[config.mk]
export PLATFORM = asap7
export DESIGN_NAME = dmem_bus_bridge_flat
export DESIGN_NICKNAME = d
export VERILOG_FILES = /design/src/rtl/dmem_bus_pkg.sv /design/src/rtl/dmem_bus_bridge_if.sv /design/src/rtl/dmem_bus_bridge.sv /design/src/flat_wrapper.sv
export SDC_FILE = /design/constraint.sdc
export NUM_CORES = 1
export LEC_CHECK = 0
export ABC_AREA = 1
export BUFFER_PORTS_ARGS = -buffer_cell BUFx2_ASAP7_75t_R
export CORE_ASPECT_RATIO = 0.75
export CORE_MARGIN = 2.5
export CORE_UTILIZATION = 25
export CORNER = BC
export CTS_CLUSTER_SIZE = 8
export DETAILED_ROUTE_END_ITERATION = 16
export SYNTH_ARGS = -nofsm -noshare
export SYNTH_HDL_FRONTEND = slang
export SYNTH_SLANG_ARGS = --single-unit
[constraint.sdc]
# times in ps, capacitances in fF
create_clock -name clk -period 180 [get_ports clk]
set_input_delay 18 -clock clk [delete_from_list [all_inputs] [get_ports clk]]
set_output_delay 18 -clock clk [all_outputs]
set_load 3 [all_outputs]
[src/rtl/dmem_bus_pkg.sv]
`default_nettype none
// -----------------------------------------------------------------------------
// dmem_bus_pkg : FSM state type and byte-enable constants for dmem_bus_bridge
// rev 1.0
// -----------------------------------------------------------------------------
package dmem_bus_pkg;

  typedef enum logic [1:0] {
    S_IDLE  = 2'd0,
    S_ADDR  = 2'd1,
    S_RDATA = 2'd2,
    S_DONE  = 2'd3
  } dmem_state_t;

  localparam int DMEM_BE_W = 32 / 8;

  // All-zero enables mark a read; resized by users whose DATA_W differs.
  localparam logic [DMEM_BE_W-1:0] BE_NONE = '0;

endpackage : dmem_bus_pkg
`default_nettype wire

[src/rtl/dmem_bus_bridge_if.sv]
`default_nettype none
// -----------------------------------------------------------------------------
// dmem_bus_bridge_if : bus between dmem_bus_bridge (master) and data memory
// rev 1.0
// -----------------------------------------------------------------------------
interface dmem_bus_bridge_if #(
  parameter int ADDR_W = 10,
  parameter int DATA_W = 32
);

  logic                  bus_req;
  logic [ADDR_W-1:0]     bus_addr;
  logic [DATA_W-1:0]     bus_wdata;
  logic [DATA_W/8-1:0]   bus_be;
  logic                  bus_we;
  logic                  bus_gnt;
  logic                  bus_rvalid;
  logic [DATA_W-1:0]     bus_rdata;

  modport master (
    output bus_req, bus_addr, bus_wdata, bus_be, bus_we,
    input  bus_gnt, bus_rvalid, bus_rdata
  );

  modport slave (
    input  bus_req, bus_addr, bus_wdata, bus_be, bus_we,
    output bus_gnt, bus_rvalid, bus_rdata
  );

endinterface : dmem_bus_bridge_if
`default_nettype wire

[src/rtl/dmem_bus_bridge.sv]
`default_nettype none
// -----------------------------------------------------------------------------
// dmem_bus_bridge : MEM-stage load/store to single-outstanding data-memory bus
// Optional: DMEM_POSTED_WRITE_EN (writes retire without stalling)  rev 1.0
// -----------------------------------------------------------------------------
module dmem_bus_bridge
  import dmem_bus_pkg::*;
#(
  parameter int ADDR_W = 10,
  parameter int DATA_W = 32
) (
  input  logic                clk,
  input  logic                rst_n,
  input  logic                req_valid,
  input  logic [ADDR_W-1:0]   req_addr,
  input  logic [DATA_W-1:0]   req_wdata,
  input  logic [DATA_W/8-1:0] req_be,
  output logic [DATA_W-1:0]   rsp_rdata,
  output logic                stall,
  dmem_bus_bridge_if.master   bus
);

  localparam int BE_W = DATA_W / 8;

`ifdef DMEM_POSTED_WRITE_EN
  localparam logic POSTED = 1'b1;
`else
  localparam logic POSTED = 1'b0;
`endif

  dmem_state_t       state_q, state_d;
  logic [ADDR_W-1:0] addr_q;
  logic [DATA_W-1:0] wdata_q;
  logic [BE_W-1:0]   be_q;
  logic [DATA_W-1:0] rdata_q;

  logic is_write_q;
  logic req_is_write;
  logic load;
  logic capture;
  logic bus_req_w;

  assign is_write_q   = (be_q != BE_W'(BE_NONE));
  assign req_is_write = (req_be != BE_W'(BE_NONE));
  assign load         = (state_q == S_IDLE) && req_valid;
  assign capture      = (state_q == S_RDATA) && bus.bus_rvalid;

  always_ff @(posedge clk or negedge rst_n) begin
    if (!rst_n) begin
      state_q <= S_IDLE;
    end else begin
      state_q <= state_d;
    end
  end

  always_comb begin
    state_d = state_q;
    case (state_q)
      S_IDLE: begin
        if (req_valid) begin
          state_d = S_ADDR;
        end
      end
      S_ADDR: begin
        if (bus.bus_gnt) begin
          if (!is_write_q) begin
            state_d = S_RDATA;
          end else if (POSTED) begin
            state_d = S_IDLE;
          end else begin
            state_d = S_DONE;
          end
        end
      end
      S_RDATA: begin
        if (bus.bus_rvalid) begin
          state_d = S_DONE;
        end
      end
      S_DONE:  state_d = S_IDLE;
      default: state_d = S_IDLE;
    endcase
  end

  // A posted write has already retired, so only a newer request stalls behind it.
  always_comb begin
    stall     = 1'b0;
    bus_req_w = 1'b0;
    case (state_q)
      S_IDLE:  stall = req_valid && !(POSTED && req_is_write);
      S_ADDR: begin
        bus_req_w = 1'b1;
        stall     = (POSTED && is_write_q) ? req_valid : 1'b1;
      end
      S_RDATA: stall = 1'b1;
      S_DONE:  stall = 1'b0;
      default: stall = 1'b0;
    endcase
    if (!rst_n) begin
      stall = 1'b0;
    end
  end

  always_ff @(posedge clk or negedge rst_n) begin
    if (!rst_n) begin
      addr_q  <= '0;
      wdata_q <= '0;
      be_q    <= BE_W'(BE_NONE);
      rdata_q <= '0;
    end else begin
      if (load) begin
        addr_q  <= req_addr;
        wdata_q <= req_wdata;
        be_q    <= req_be;
      end
      if (capture) begin
        rdata_q <= bus.bus_rdata;
      end
    end
  end

  assign bus.bus_req   = bus_req_w;
  assign bus.bus_addr  = addr_q;
  assign bus.bus_wdata = wdata_q;
  assign bus.bus_be    = be_q;
  assign bus.bus_we    = is_write_q;
  assign rsp_rdata     = rdata_q;

endmodule : dmem_bus_bridge
`default_nettype wire
[src/flat_wrapper.sv]
// flat-port wrapper written by rule: the top's interface ports become plain ports
module dmem_bus_bridge_flat import dmem_bus_pkg::*;
#(
  parameter int ADDR_W = 10,
  parameter int DATA_W = 32
)
  (clk, rst_n, req_valid, req_addr, req_wdata, req_be, rsp_rdata, stall, bus_bus_req, bus_bus_addr, bus_bus_wdata, bus_bus_be, bus_bus_we, bus_bus_gnt, bus_bus_rvalid, bus_bus_rdata);
  dmem_bus_bridge_if #(.ADDR_W(ADDR_W), .DATA_W(DATA_W)) bus_i ();
  input  logic clk;
  input  logic rst_n;
  input  logic req_valid;
  input  logic [ADDR_W-1:0] req_addr;
  input  logic [DATA_W-1:0] req_wdata;
  input  logic [DATA_W/8-1:0] req_be;
  output logic [DATA_W-1:0] rsp_rdata;
  output logic stall;
  output wire logic [$bits(bus_i.bus_req)-1:0] bus_bus_req;
  output wire logic [$bits(bus_i.bus_addr)-1:0] bus_bus_addr;
  output wire logic [$bits(bus_i.bus_wdata)-1:0] bus_bus_wdata;
  output wire logic [$bits(bus_i.bus_be)-1:0] bus_bus_be;
  output wire logic [$bits(bus_i.bus_we)-1:0] bus_bus_we;
  input wire logic [$bits(bus_i.bus_gnt)-1:0] bus_bus_gnt;
  input wire logic [$bits(bus_i.bus_rvalid)-1:0] bus_bus_rvalid;
  input wire logic [$bits(bus_i.bus_rdata)-1:0] bus_bus_rdata;
  assign bus_bus_req = bus_i.bus_req;
  assign bus_bus_addr = bus_i.bus_addr;
  assign bus_bus_wdata = bus_i.bus_wdata;
  assign bus_bus_be = bus_i.bus_be;
  assign bus_bus_we = bus_i.bus_we;
  assign bus_i.bus_gnt = bus_bus_gnt;
  assign bus_i.bus_rvalid = bus_bus_rvalid;
  assign bus_i.bus_rdata = bus_bus_rdata;
  dmem_bus_bridge #(.ADDR_W(ADDR_W), .DATA_W(DATA_W)) u_core (.clk(clk), .rst_n(rst_n), .req_valid(req_valid), .req_addr(req_addr), .req_wdata(req_wdata), .req_be(req_be), .rsp_rdata(rsp_rdata), .stall(stall), .bus(bus_i));
endmodule
==> flow_metrics.tcl, run 1 <==
set metrics [dict create \
    routabilityCongestion 0.5210 \
    synth.avg_cell_area_um2 0.1479 \
    cts_buffers 9 \
    critPathCaptureType "output pin" \
    wirelength_mm 1.540 \
    rsz0062_at_grt "true" \
    cp.arrival_ps 177 \
    clockBufferDepth 2 \
    clk_latency_ps 48 \
    timing.rr.start "u_core.state_q[0]" \
    hold_class "primary input to flip-flop" \
    leakage_nw 43.81 \
    core-area_um2 202.1 \
    clkTransAtPathRegs_ps 21 \
    wl_per_cell_um 1.782 \
    first_pass_iters 2 \
    tightest_slew_ps 135.9 \
    fillCellCount 970 \
    first_iter_violations 105 \
    drc 0 \
    timing.fmax_ghz 5.127 \
    dpl.cell_count 681 \
    vias 4474 \
    critPathTopFamily "buffers and inverters" \
    dp_hpwl_mm 1.152 \
    crit_fanout 3 \
    ys_ff_latch 80 \
    ir_drop_uv 13820 \
    worst-endpoint-required_ps 162 \
    synth_area_um2 52.36 \
    rows 45 \
    grt_remaining_overflow 0 \
    final_cells 864 \
    fin_crit_sh_pct 108.4 \
    maxCapViolations 0 \
    setup_viol 1 \
    viasPerCell 5.178 \
    antenna_cells 0 \
    hold_viol 0 \
    drv_slew 0 \
    layout-drive-gt1-share_pct 57.75 \
    startpoint_type "flip-flop" \
    initial_core_util_pct 25.91 \
    cts_tree "built" \
    numClockSinks 80 \
    hp-start "bus_bus_rdata[31]" \
    crit_path_top_delay_cell "DFFASRHQNx1" \
    boundaryPins 164 \
    critPathKind "flip-flop to output pin" \
    power_density_mw_per_mm2 43340 \
    syn2layout_area_growth_pct 60.65 \
    critical_path_buf_inv_count 4 \
    final_cell_mix "326 x BUFx2, 81 x INVx1, 81 x NAND2x1" \
    root_buffer "BUFx4" \
    violations "negative setup slack" \
    synthCells 354 \
    yosys_warnings 1 \
    grt_usage_pct 4.900 \
    relSlewSlack_pct 57.53 \
    numPortBuffers 163 \
    ys_seq_area_share_pct 57.92 \
    slowest_delay_ps 45 \
    nets 852 \
    fin_crit_ps 195.1 \
    dieArea_um2 380.6 \
    ant_nets 0 \
    path_cells "BUFx3, NAND2x2, INVx2, OR2x2, INVx2, AOI21x1, BUFx3" \
    status "finished, violations left" \
    clock-skew-final_ps 2.986 \
    final.setup.tns_ps -15.06 \
    synth.distinct_cells 18 \
    die_w_um 21.71 \
    grt_pass1_vias 4363 \
    layout_commonest_cell "BUFx2" \
    cts-htree-levels 3 \
    grt_pass1_wl_mm 2.360 \
    grt_max_degree 81 \
    die_h_um 17.53 \
    setup_ws_ps -15.06 \
    worstSetupStartpoint "u_core.state_q[1]" \
]
## power by group
| part | leakage (nW) | total [W] | switching (W) | internal (W) |
|---|---|---|---|---|
| clock network | 1.28 | 0.000431 | 0.000242 | 0.000189 |
| registers | 9.95 | 0.00138 | 0.000233 | 0.00115 |
| logic | 32.6 | 0.00183 | 0.000890 | 0.000940 |
## through the flow
step                total power [W]  worst slack, ps  utilization [%]  hold WS (ps)  instance area [um^2]
global route               0.003797           -26.68            41.62        0.4726                 84.11
detailed placement         0.003131            16.80            34.69         34.48                 70.10
CTS                        0.003667           -17.15            40.90        -19.25                 82.65
global placement           0.003116            17.32            34.69         34.42                 70.10
floorplan                  0.002605            20.30                -         1.097                 55.81
finish                     0.003646           -15.06            41.62         4.815                 84.11
## cells in the mapped netlist
library cell	number	area share [%]
INVx1	83	6.9
NAND2x1	82	14
DFFASRHQNx1	80	58
OA21x2	78	15
BUFx3	8	1.3
BUFx6f	5	1.4
AND2x2	3	0.50
AOI21x1	2	0.45
BUFx2	2	0.28
BUFx4f	2	0.45
OAI21x1	2	0.45
INVx2	1	0.11
NAND2x2	1	0.28
NAND3x1	1	0.31
NOR2x1	1	0.17
NOR2x2	1	0.28
OR2x2	1	0.17
TIEHIx1	1	0.084
## routing by layer
metal  vias up  wire length [um]  track usage (%)
M7           -                 0                0
M6           0                 0                0
M5           0               114            2.053
M4          95               200            3.764
M3         259               664            9.012
M2        2325               560            9.356
M1        1795                 -                -
## kinds of logic (layout without fill, tap and decap cells)
family / count (synthesis) / after routing / share of synthesized area, %
AOI/OAI and AO/OA: 82 / 82 / 16.10
buffers and inverters: 101 / 442 / 10.50
DFF: 80 / 80 / 57.92
other: 1 / 80 / 0.08354
and+or+nand+nor: 90 / 90 / 15.40
## path summary, 6_finish.rpt
kind / to / slack (ps) / depth (start not counted)
worst max-delay path: stall / -15 / 7
worst min-delay path: u_core.rsp_rdata[31] / 5 / 4
worst max register to register: u_core.bus.bus_wdata[23] / 10 / 6
worst min register to register: u_core.bus.bus_wdata[6] / 48 / 2
max in group asynchronous: u_core.rsp_rdata[21] / 123 / 4
min in group asynchronous: u_core.bus.bus_wdata[29] / 10 / 4
## registers in the layout, summed over array words and instances, names as in the netlist
signal,cells
u_core.rsp_rdata,32
u_core.bus.bus_wdata,32
u_core.state_q,2
u_core.bus.bus_addr,10
u_core.bus.bus_be,4
## worst reg2reg max path, delay by kind of cell (launching register included)
kind	cells	stage delay [ps]
AOI/OAI and AO/OA	1	17
and+or+nand+nor	2	27
DFF	1	47
buffers and inverters	3	66
## layout make-up
cell class	count	area, um^2	share of cell area [%]
Multi-Input combinational cell	172	16.68	19.83
Timing Repair Buffer	342	25.59	30.42
Sequential cell	80	30.33	36.05
Clock inverter	4	0.3353	0.3987
Clock buffer	12	1.341	1.595
Inverter	84	3.718	4.420
Tap cell	90	2.624	3.120
Tie cell	80	3.499	4.160
## timing repair
action | in CTS | in global routing
gates cloned | 1 | 0
pin swaps | 2 | 0
endpoints found under the setup margin | 2 | 1
gates resized for setup | 4 | 0
setup buffers | 4 | 0
hold endpoints to repair | 139 | 52
hold buffers | 142 | 20
Power figures use the tool's default switching activity.
==> run 2, diff against run 1 <==
--- a/config.mk
+++ b/config.mk
@@ -5,7 +5,6 @@
 export SDC_FILE = /design/constraint.sdc
 export NUM_CORES = 1
 export LEC_CHECK = 0
-export ABC_AREA = 1
 export BUFFER_PORTS_ARGS = -buffer_cell BUFx2_ASAP7_75t_R
 export CORE_ASPECT_RATIO = 0.75
 export CORE_MARGIN = 2.5
==> run 2 against run 1 <==
  * Register-to-register slack worse by 19 ps
  * Setup slack better by 4.0 ps
  * Critical endpoint unchanged
  * Critical path depth down 2
  * Sequential cell count stayed put
  * Maximum frequency is 2.1% higher
  * Cell area is 1.4% higher
  * Synthesized cell count shrank 0.28%
  * Non-clock buffer count is 2 lower
  * First-iteration DRC count decreased by 6.7%
  * Clock power about the same
  * The run still ends with negative setup slack unresolved
  * Routed wire length rose by 9.4%
==> flow_metrics.tcl, run 2 <==
set metrics [dict create \
    status "finished, violations left" \
    violations "negative setup slack" \
    fillCellCount 921 \
    power_density_mw_per_mm2 45020 \
    rsz0062_at_grt "true" \
    clk_latency_ps 48 \
    m2_usage_pct 9.406 \
    ir_drop_uv 13420 \
    startpoint_type "flip-flop" \
    root_buffer "BUFx4" \
    synth_area_um2 52.08 \
    viasPerCell 5.593 \
    boundaryPins 164 \
    clkTransAtPathRegs_ps 19 \
    layout_commonest_cell "BUFx2" \
    timing.fmax_ghz 5.235 \
    timing.rr.start "u_core.state_q[0]" \
    final_area_um2 85.32 \
    worst-r2r-cell-count 8 \
    routabilityCongestion 0.5374 \
    synth.most_common_cell "INVx1" \
    syn2layout_area_growth_pct 63.83 \
    cts-htree-levels 3 \
    core-area_um2 201.4 \
    die_h_um 17.50 \
    first_pass_iters 3 \
    ant_nets 0 \
    maxCapViolations 0 \
    clock-skew-final_ps 3.093 \
    relSlewSlack_pct 31.42 \
    nets 844 \
    grt_remaining_overflow 0 \
    leakage_nw 40.72 \
    final_cell_mix "303 x BUFx2, 81 x INVx1, 80 x DFFASRHQNx1, 80 x TIEHIx1, 79 x AO21x1" \
    critPathCaptureType "output pin" \
    setup_ws_ps -11.02 \
    ys_ff_latch 80 \
    grt_pass1_vias 4425 \
    final.setup.tns_ps -166.2 \
    ys_top_cells_by_area "DFFASRHQNx1 58%, AO21x1 13%, NOR2x1 7.7%" \
    die_w_um 21.67 \
    wl_per_cell_um 1.973 \
    hold_viol 0 \
    hold_class "primary input to asynchronous set/reset pin" \
    setup_viol 42 \
    clockBufferDepth 2 \
    fin_crit_sh_pct 106.1 \
    layout-drive-gt1-share_pct 48.56 \
    holdWs_ps 3.501 \
    cts_tree "built" \
    grt_usage_pct 5.008 \
    rrSetupSlack_ps -9 \
    synth_area_leader_cell "DFFASRHQNx1" \
    async_flop_share_pct 100.0 \
    dieArea_um2 379.2 \
    grt.busiest_layer "M2" \
    m3_usage_pct 9.249 \
    pre_cts_slack_ps 10.34 \
    dp_hpwl_mm 1.204 \
    drv_slew 0 \
    ys_seq_area_share_pct 58.23 \
    yosys_warnings 1 \
    critPathKind "flip-flop to output pin" \
    m4_usage_pct 3.081 \
    cts_buffers 9 \
    regArea_um2 30.33 \
    synth.top_cell.area_share_pct 58.23 \
    final_cells 854 \
    initial_core_util_pct 25.86 \
    synth.distinct_cells 17 \
    synth_top_flop_cell "DFFASRHQNx1" \
    cp.arrival_ps 173 \
    antenna_cells 0 \
    vias 4776 \
    tightest_slew_ps 219.5 \
    wirelength_mm 1.685 \
    first_iter_violations 98 \
    grt_pass1_wl_mm 2.395 \
    synthCells 353 \
    numClockSinks 80 \
    dpl.cell_count 674 \
    dpl_cell_area_um2 68.88 \
    drc 0 \
    worst-endpoint-required_ps 162 \
    netlist_top_cells_count "81 x INVx1, 80 x DFFASRHQNx1, 79 x AO21x1" \
    r2r_end "u_core.bus.bus_wdata[30]" \
    crit_fanout 4 \
    grt_max_degree 81 \
    rows 45 \
    synth.avg_cell_area_um2 0.1475 \
    numPortBuffers 163 \
    multi_input_area_um2 16.02 \
    fin_crit_ps 191.0 \
]
run 2: per-stage QoR:
stage	total power [W]	utilization [%]
final	0.003841	42.36
after global routing	0.003990	42.36
after CTS	0.003654	40.00
after detailed placement	0.003103	34.19
after global placement	0.003089	34.19
after floorplan	0.002574	-
run 2: worst max path at each step:
| stage | endpoint | start | slack, ps | cells past startpoint |
|---|---|---|---|---|
| 3_3_place_gp | u_core.rsp_rdata[15] | u_core.state_q[0] | 12 | 3 |
| 6_report | stall | u_core.state_q[0] | -11 | 5 |
| 5_1_grt | stall | u_core.state_q[0] | -18 | 5 |
| 4_1_cts | stall | u_core.state_q[0] | -14 | 5 |
| 3_5_place_dp | u_core.rsp_rdata[12] | u_core.state_q[0] | 10 | 3 |
| 2_1_floorplan | stall | u_core.state_q[1] | 23 | 4 |
run 2: worst max-delay path: stages (launching register included):
cell and delay, ps:
DFFASRHQNx1 52, BUFx3 19, INVx3 6, OA21x2 16, OA21x2 17, BUFx6f 13
run 2: logic make-up after synthesis:
logic type / count (synthesis) / share of synthesized area (%)
other: 1 / 0.08399
buffers and inverters: 105 / 12.29
AO/OA/AOI/OAI: 83 / 14.11
flip-flops: 80 / 58.23
AND/OR/NAND/NOR: 84 / 15.29
run 2: cell type report:
type                       count  share of cell area (%)
sequential                    80                   35.54
timing repair buffer         340                   32.36
multi-input combinational    168                   18.78
inverter                      82                   4.238
tie                           80                   4.101
tap                           90                   3.076
clock buffer                  12                   1.709
clock inverter                 2                  0.1880
run 2: repair_timing:
action / 4_1_cts / 5_1_grt
pin swaps: 1 / 17
setup endpoints to repair: 2 / 49
setup buffers: 5 / 12
endpoints found under the hold margin: 123 / 26
gates cloned: 1 / 8
hold buffers: 129 / 11
resized for setup: 5 / 37
run 2: where the power goes:
part           switching (W)  internal [W]  total [W]
sequential          0.000215       0.00112    0.00133
clock               0.000226      0.000207   0.000434
combinational        0.00105       0.00102    0.00208
total                0.00149       0.00235    0.00384
run 2: layer usage:
| metal | part of all wire (%) | vias to the layer above | wire length [um] |
|---|---|---|---|
| M1 | - | 1844 | - |
| M2 | 33 | 2497 | 559 |
| M3 | 46 | 317 | 775 |
| M4 | 12 | 118 | 202 |
| M5 | 8.8 | 0 | 148 |
| M6 | 0 | 0 | 0 |
| M7 | 0 | - | 0 |
==> run 3, diff against run 2 <==
--- a/config.mk
+++ b/config.mk
@@ -10,8 +10,9 @@
 export CORE_MARGIN = 2.5
 export CORE_UTILIZATION = 25
 export CORNER = BC
-export CTS_CLUSTER_SIZE = 8
+export CTS_CLUSTER_SIZE = 20
 export DETAILED_ROUTE_END_ITERATION = 16
+export RECOVER_POWER = 25
 export SYNTH_ARGS = -nofsm -noshare
 export SYNTH_HDL_FRONTEND = slang
 export SYNTH_SLANG_ARGS = --single-unit
==> run 3 against run 2 <==
  * The run ends with max-slew violations, negative setup slack unresolved
  * Die area unchanged
  * Clock power about the same
  * Maximum frequency about the same
  * Register-to-register slack about the same
  * Setup slack barely moved
  * Critical path type unchanged
  * Critical endpoint unchanged
  * Largest cell class unchanged
  * Largest power group unchanged
==> flow_metrics.tcl, run 3 (synthesis results as in run 2) <==
set metrics [dict create \
    boundaryPins 164 \
    hold_viol 0 \
    cts_buffers 9 \
    first_iter_violations 98 \
    root_buffer "BUFx4" \
    worstSetupStartpoint "u_core.state_q[0]" \
    setup_ws_ps -11.03 \
    ir_drop_uv 13420 \
    relSlewSlack_pct -1.775 \
    crit_path_top_delay_cell "DFFASRHQNx1" \
    cts-htree-levels 3 \
    setup_viol 42 \
    rsz0062_at_grt "true" \
    dp_hpwl_mm 1.204 \
    antenna_cells 0 \
    vias 4782 \
    tightest_slew_ps 325.7 \
    endpoint "stall" \
    die_w_um 21.67 \
    hold_class "primary input to flip-flop" \
    fin_crit_ps 191.0 \
    rows 45 \
    rrSetupSlack_ps -10 \
    grt_pass1_wl_mm 2.395 \
    clkTransAtPathRegs_ps 19 \
    violations "max-slew violations, negative setup slack" \
    cp.arrival_ps 173 \
    grt_max_degree 81 \
    die_h_um 17.50 \
    dieArea_um2 379.2 \
    final_cells 854 \
    pre_cts_slack_ps 10.34 \
    startpoint_type "flip-flop" \
    cts_tree "built" \
    layout-drive-gt1-share_pct 48.56 \
    cp_common_cell "OA21x2" \
    first_pass_iters 3 \
    timing.rr.start "u_core.state_q[0]" \
    dpl.cell_count 674 \
    final.setup.tns_ps -166.8 \
    timing.fmax_ghz 5.235 \
    holdWs_ps 3.521 \
    fin_crit_sh_pct 106.1 \
    clockBufferDepth 2 \
    numPortBuffers 163 \
    wl_per_cell_um 1.974 \
    path_cells "BUFx3, INVx3, OA21x2, OA21x2, BUFx6f" \
    final_cell_mix "304 x BUFx2, 81 x INVx1, 80 x DFFASRHQNx1, 80 x TIEHIx1, 79 x AO21x1" \
    viasPerCell 5.600 \
    clock-skew-final_ps 3.090 \
    wl_m4_um 202 \
    grt_usage_pct 5.008 \
    slowest_delay_ps 52 \
    r2r_end "u_core.bus.bus_wdata[30]" \
    crit_fanout 4 \
    core-area_um2 201.4 \
    drt-m2-wl_um 558 \
    critPathCaptureType "output pin" \
    wirelength_mm 1.686 \
    wl_m3_um 776 \
    syn2layout_area_growth_pct 63.69 \
    layout_commonest_cell "BUFx2" \
    drv_slew 14 \
    ant_nets 0 \
    power.total_w 0.003842 \
    leakage_nw 40.63 \
    maxCapViolations 0 \
    worst-endpoint-required_ps 162 \
    grt_pass1_vias 4425 \
    grt_remaining_overflow 0 \
    numClockSinks 80 \
    status "finished, violations left" \
    initial_core_util_pct 25.86 \
    drc 0 \
    clk_latency_ps 48 \
    worst-r2r-cell-count 8 \
    routabilityCongestion 0.5374 \
    power_density_mw_per_mm2 45070 \
    fillCellCount 922 \
    critPathKind "flip-flop to output pin" \
    nets 844 \
]
==> run 3: what timing repair did <==
item                                    in CTS  in global routing
endpoints found under the setup margin       2                 49
pin swaps                                    1                 17
hold buffers                               129                 11
gates cloned                                 1                  8
gates resized for setup                      5                 37
setup buffers                                5                 12
hold endpoints to repair                   123                 26
==> run 3: metrics by stage <==
stage | instance area, um^2 | utilization [%]
final | 85.25 | 42.32
after global routing | 85.25 | 42.32
after CTS | 80.57 | 40.00
after detailed placement | 68.88 | 34.19
after global placement | 68.88 | 34.19
after floorplan | 55.54 | -
==> run 3: worst min-delay path by stage <==
stage                      start                        to  slack, ps  depth (start not counted)
6_report       bus_bus_rdata[14]      u_core.rsp_rdata[14]          4                          4
5_1_grt        bus_bus_rdata[24]      u_core.rsp_rdata[24]       0.05                          4
4_1_cts                    rst_n       u_core.rsp_rdata[7]          1                          3
3_5_place_dp       req_wdata[12]  u_core.bus.bus_wdata[12]         33                          2
3_3_place_gp       req_wdata[22]  u_core.bus.bus_wdata[22]         33                          2
2_1_floorplan              rst_n    u_core.bus.bus_addr[0]          1                          0
==> run 3: layout make-up <==
cell class | instances | area [um^2] | area share (%)
repair buffers | 340 | 27.54 | 32.31
well taps | 90 | 2.624 | 3.079
clock buffers | 12 | 1.458 | 1.710
clock inverters | 2 | 0.1604 | 0.1881
multi-input cells | 168 | 16.02 | 18.80
flip-flops and latches | 80 | 30.33 | 35.57
tie cells | 80 | 3.499 | 4.105
inverters | 82 | 3.616 | 4.241
==> run 3: report_power, final <==
part / switching [W] / internal [W] / total, W
Sequential: 0.000215 / 0.00112 / 0.00133
Combinational: 0.00105 / 0.00102 / 0.00207
Clock: 0.000227 / 0.000207 / 0.000434
==> run 3: layer usage <==
metal	vias to the layer above	part of all wire (%)	GRT usage, %
M7	-	0	0
M2	2498	33	9.406
M3	322	46	9.249
M1	1844	-	-
M5	0	8.8	3.040
M4	118	12	3.081
M6	0	0	0
==> run 3: worst max-delay path, delay by kind of cell, from the launching register on <==
family	cells	cell delay, ps
AOI/OAI and AO/OA	2	33
buffers and inverters	3	38
DFF	1	52
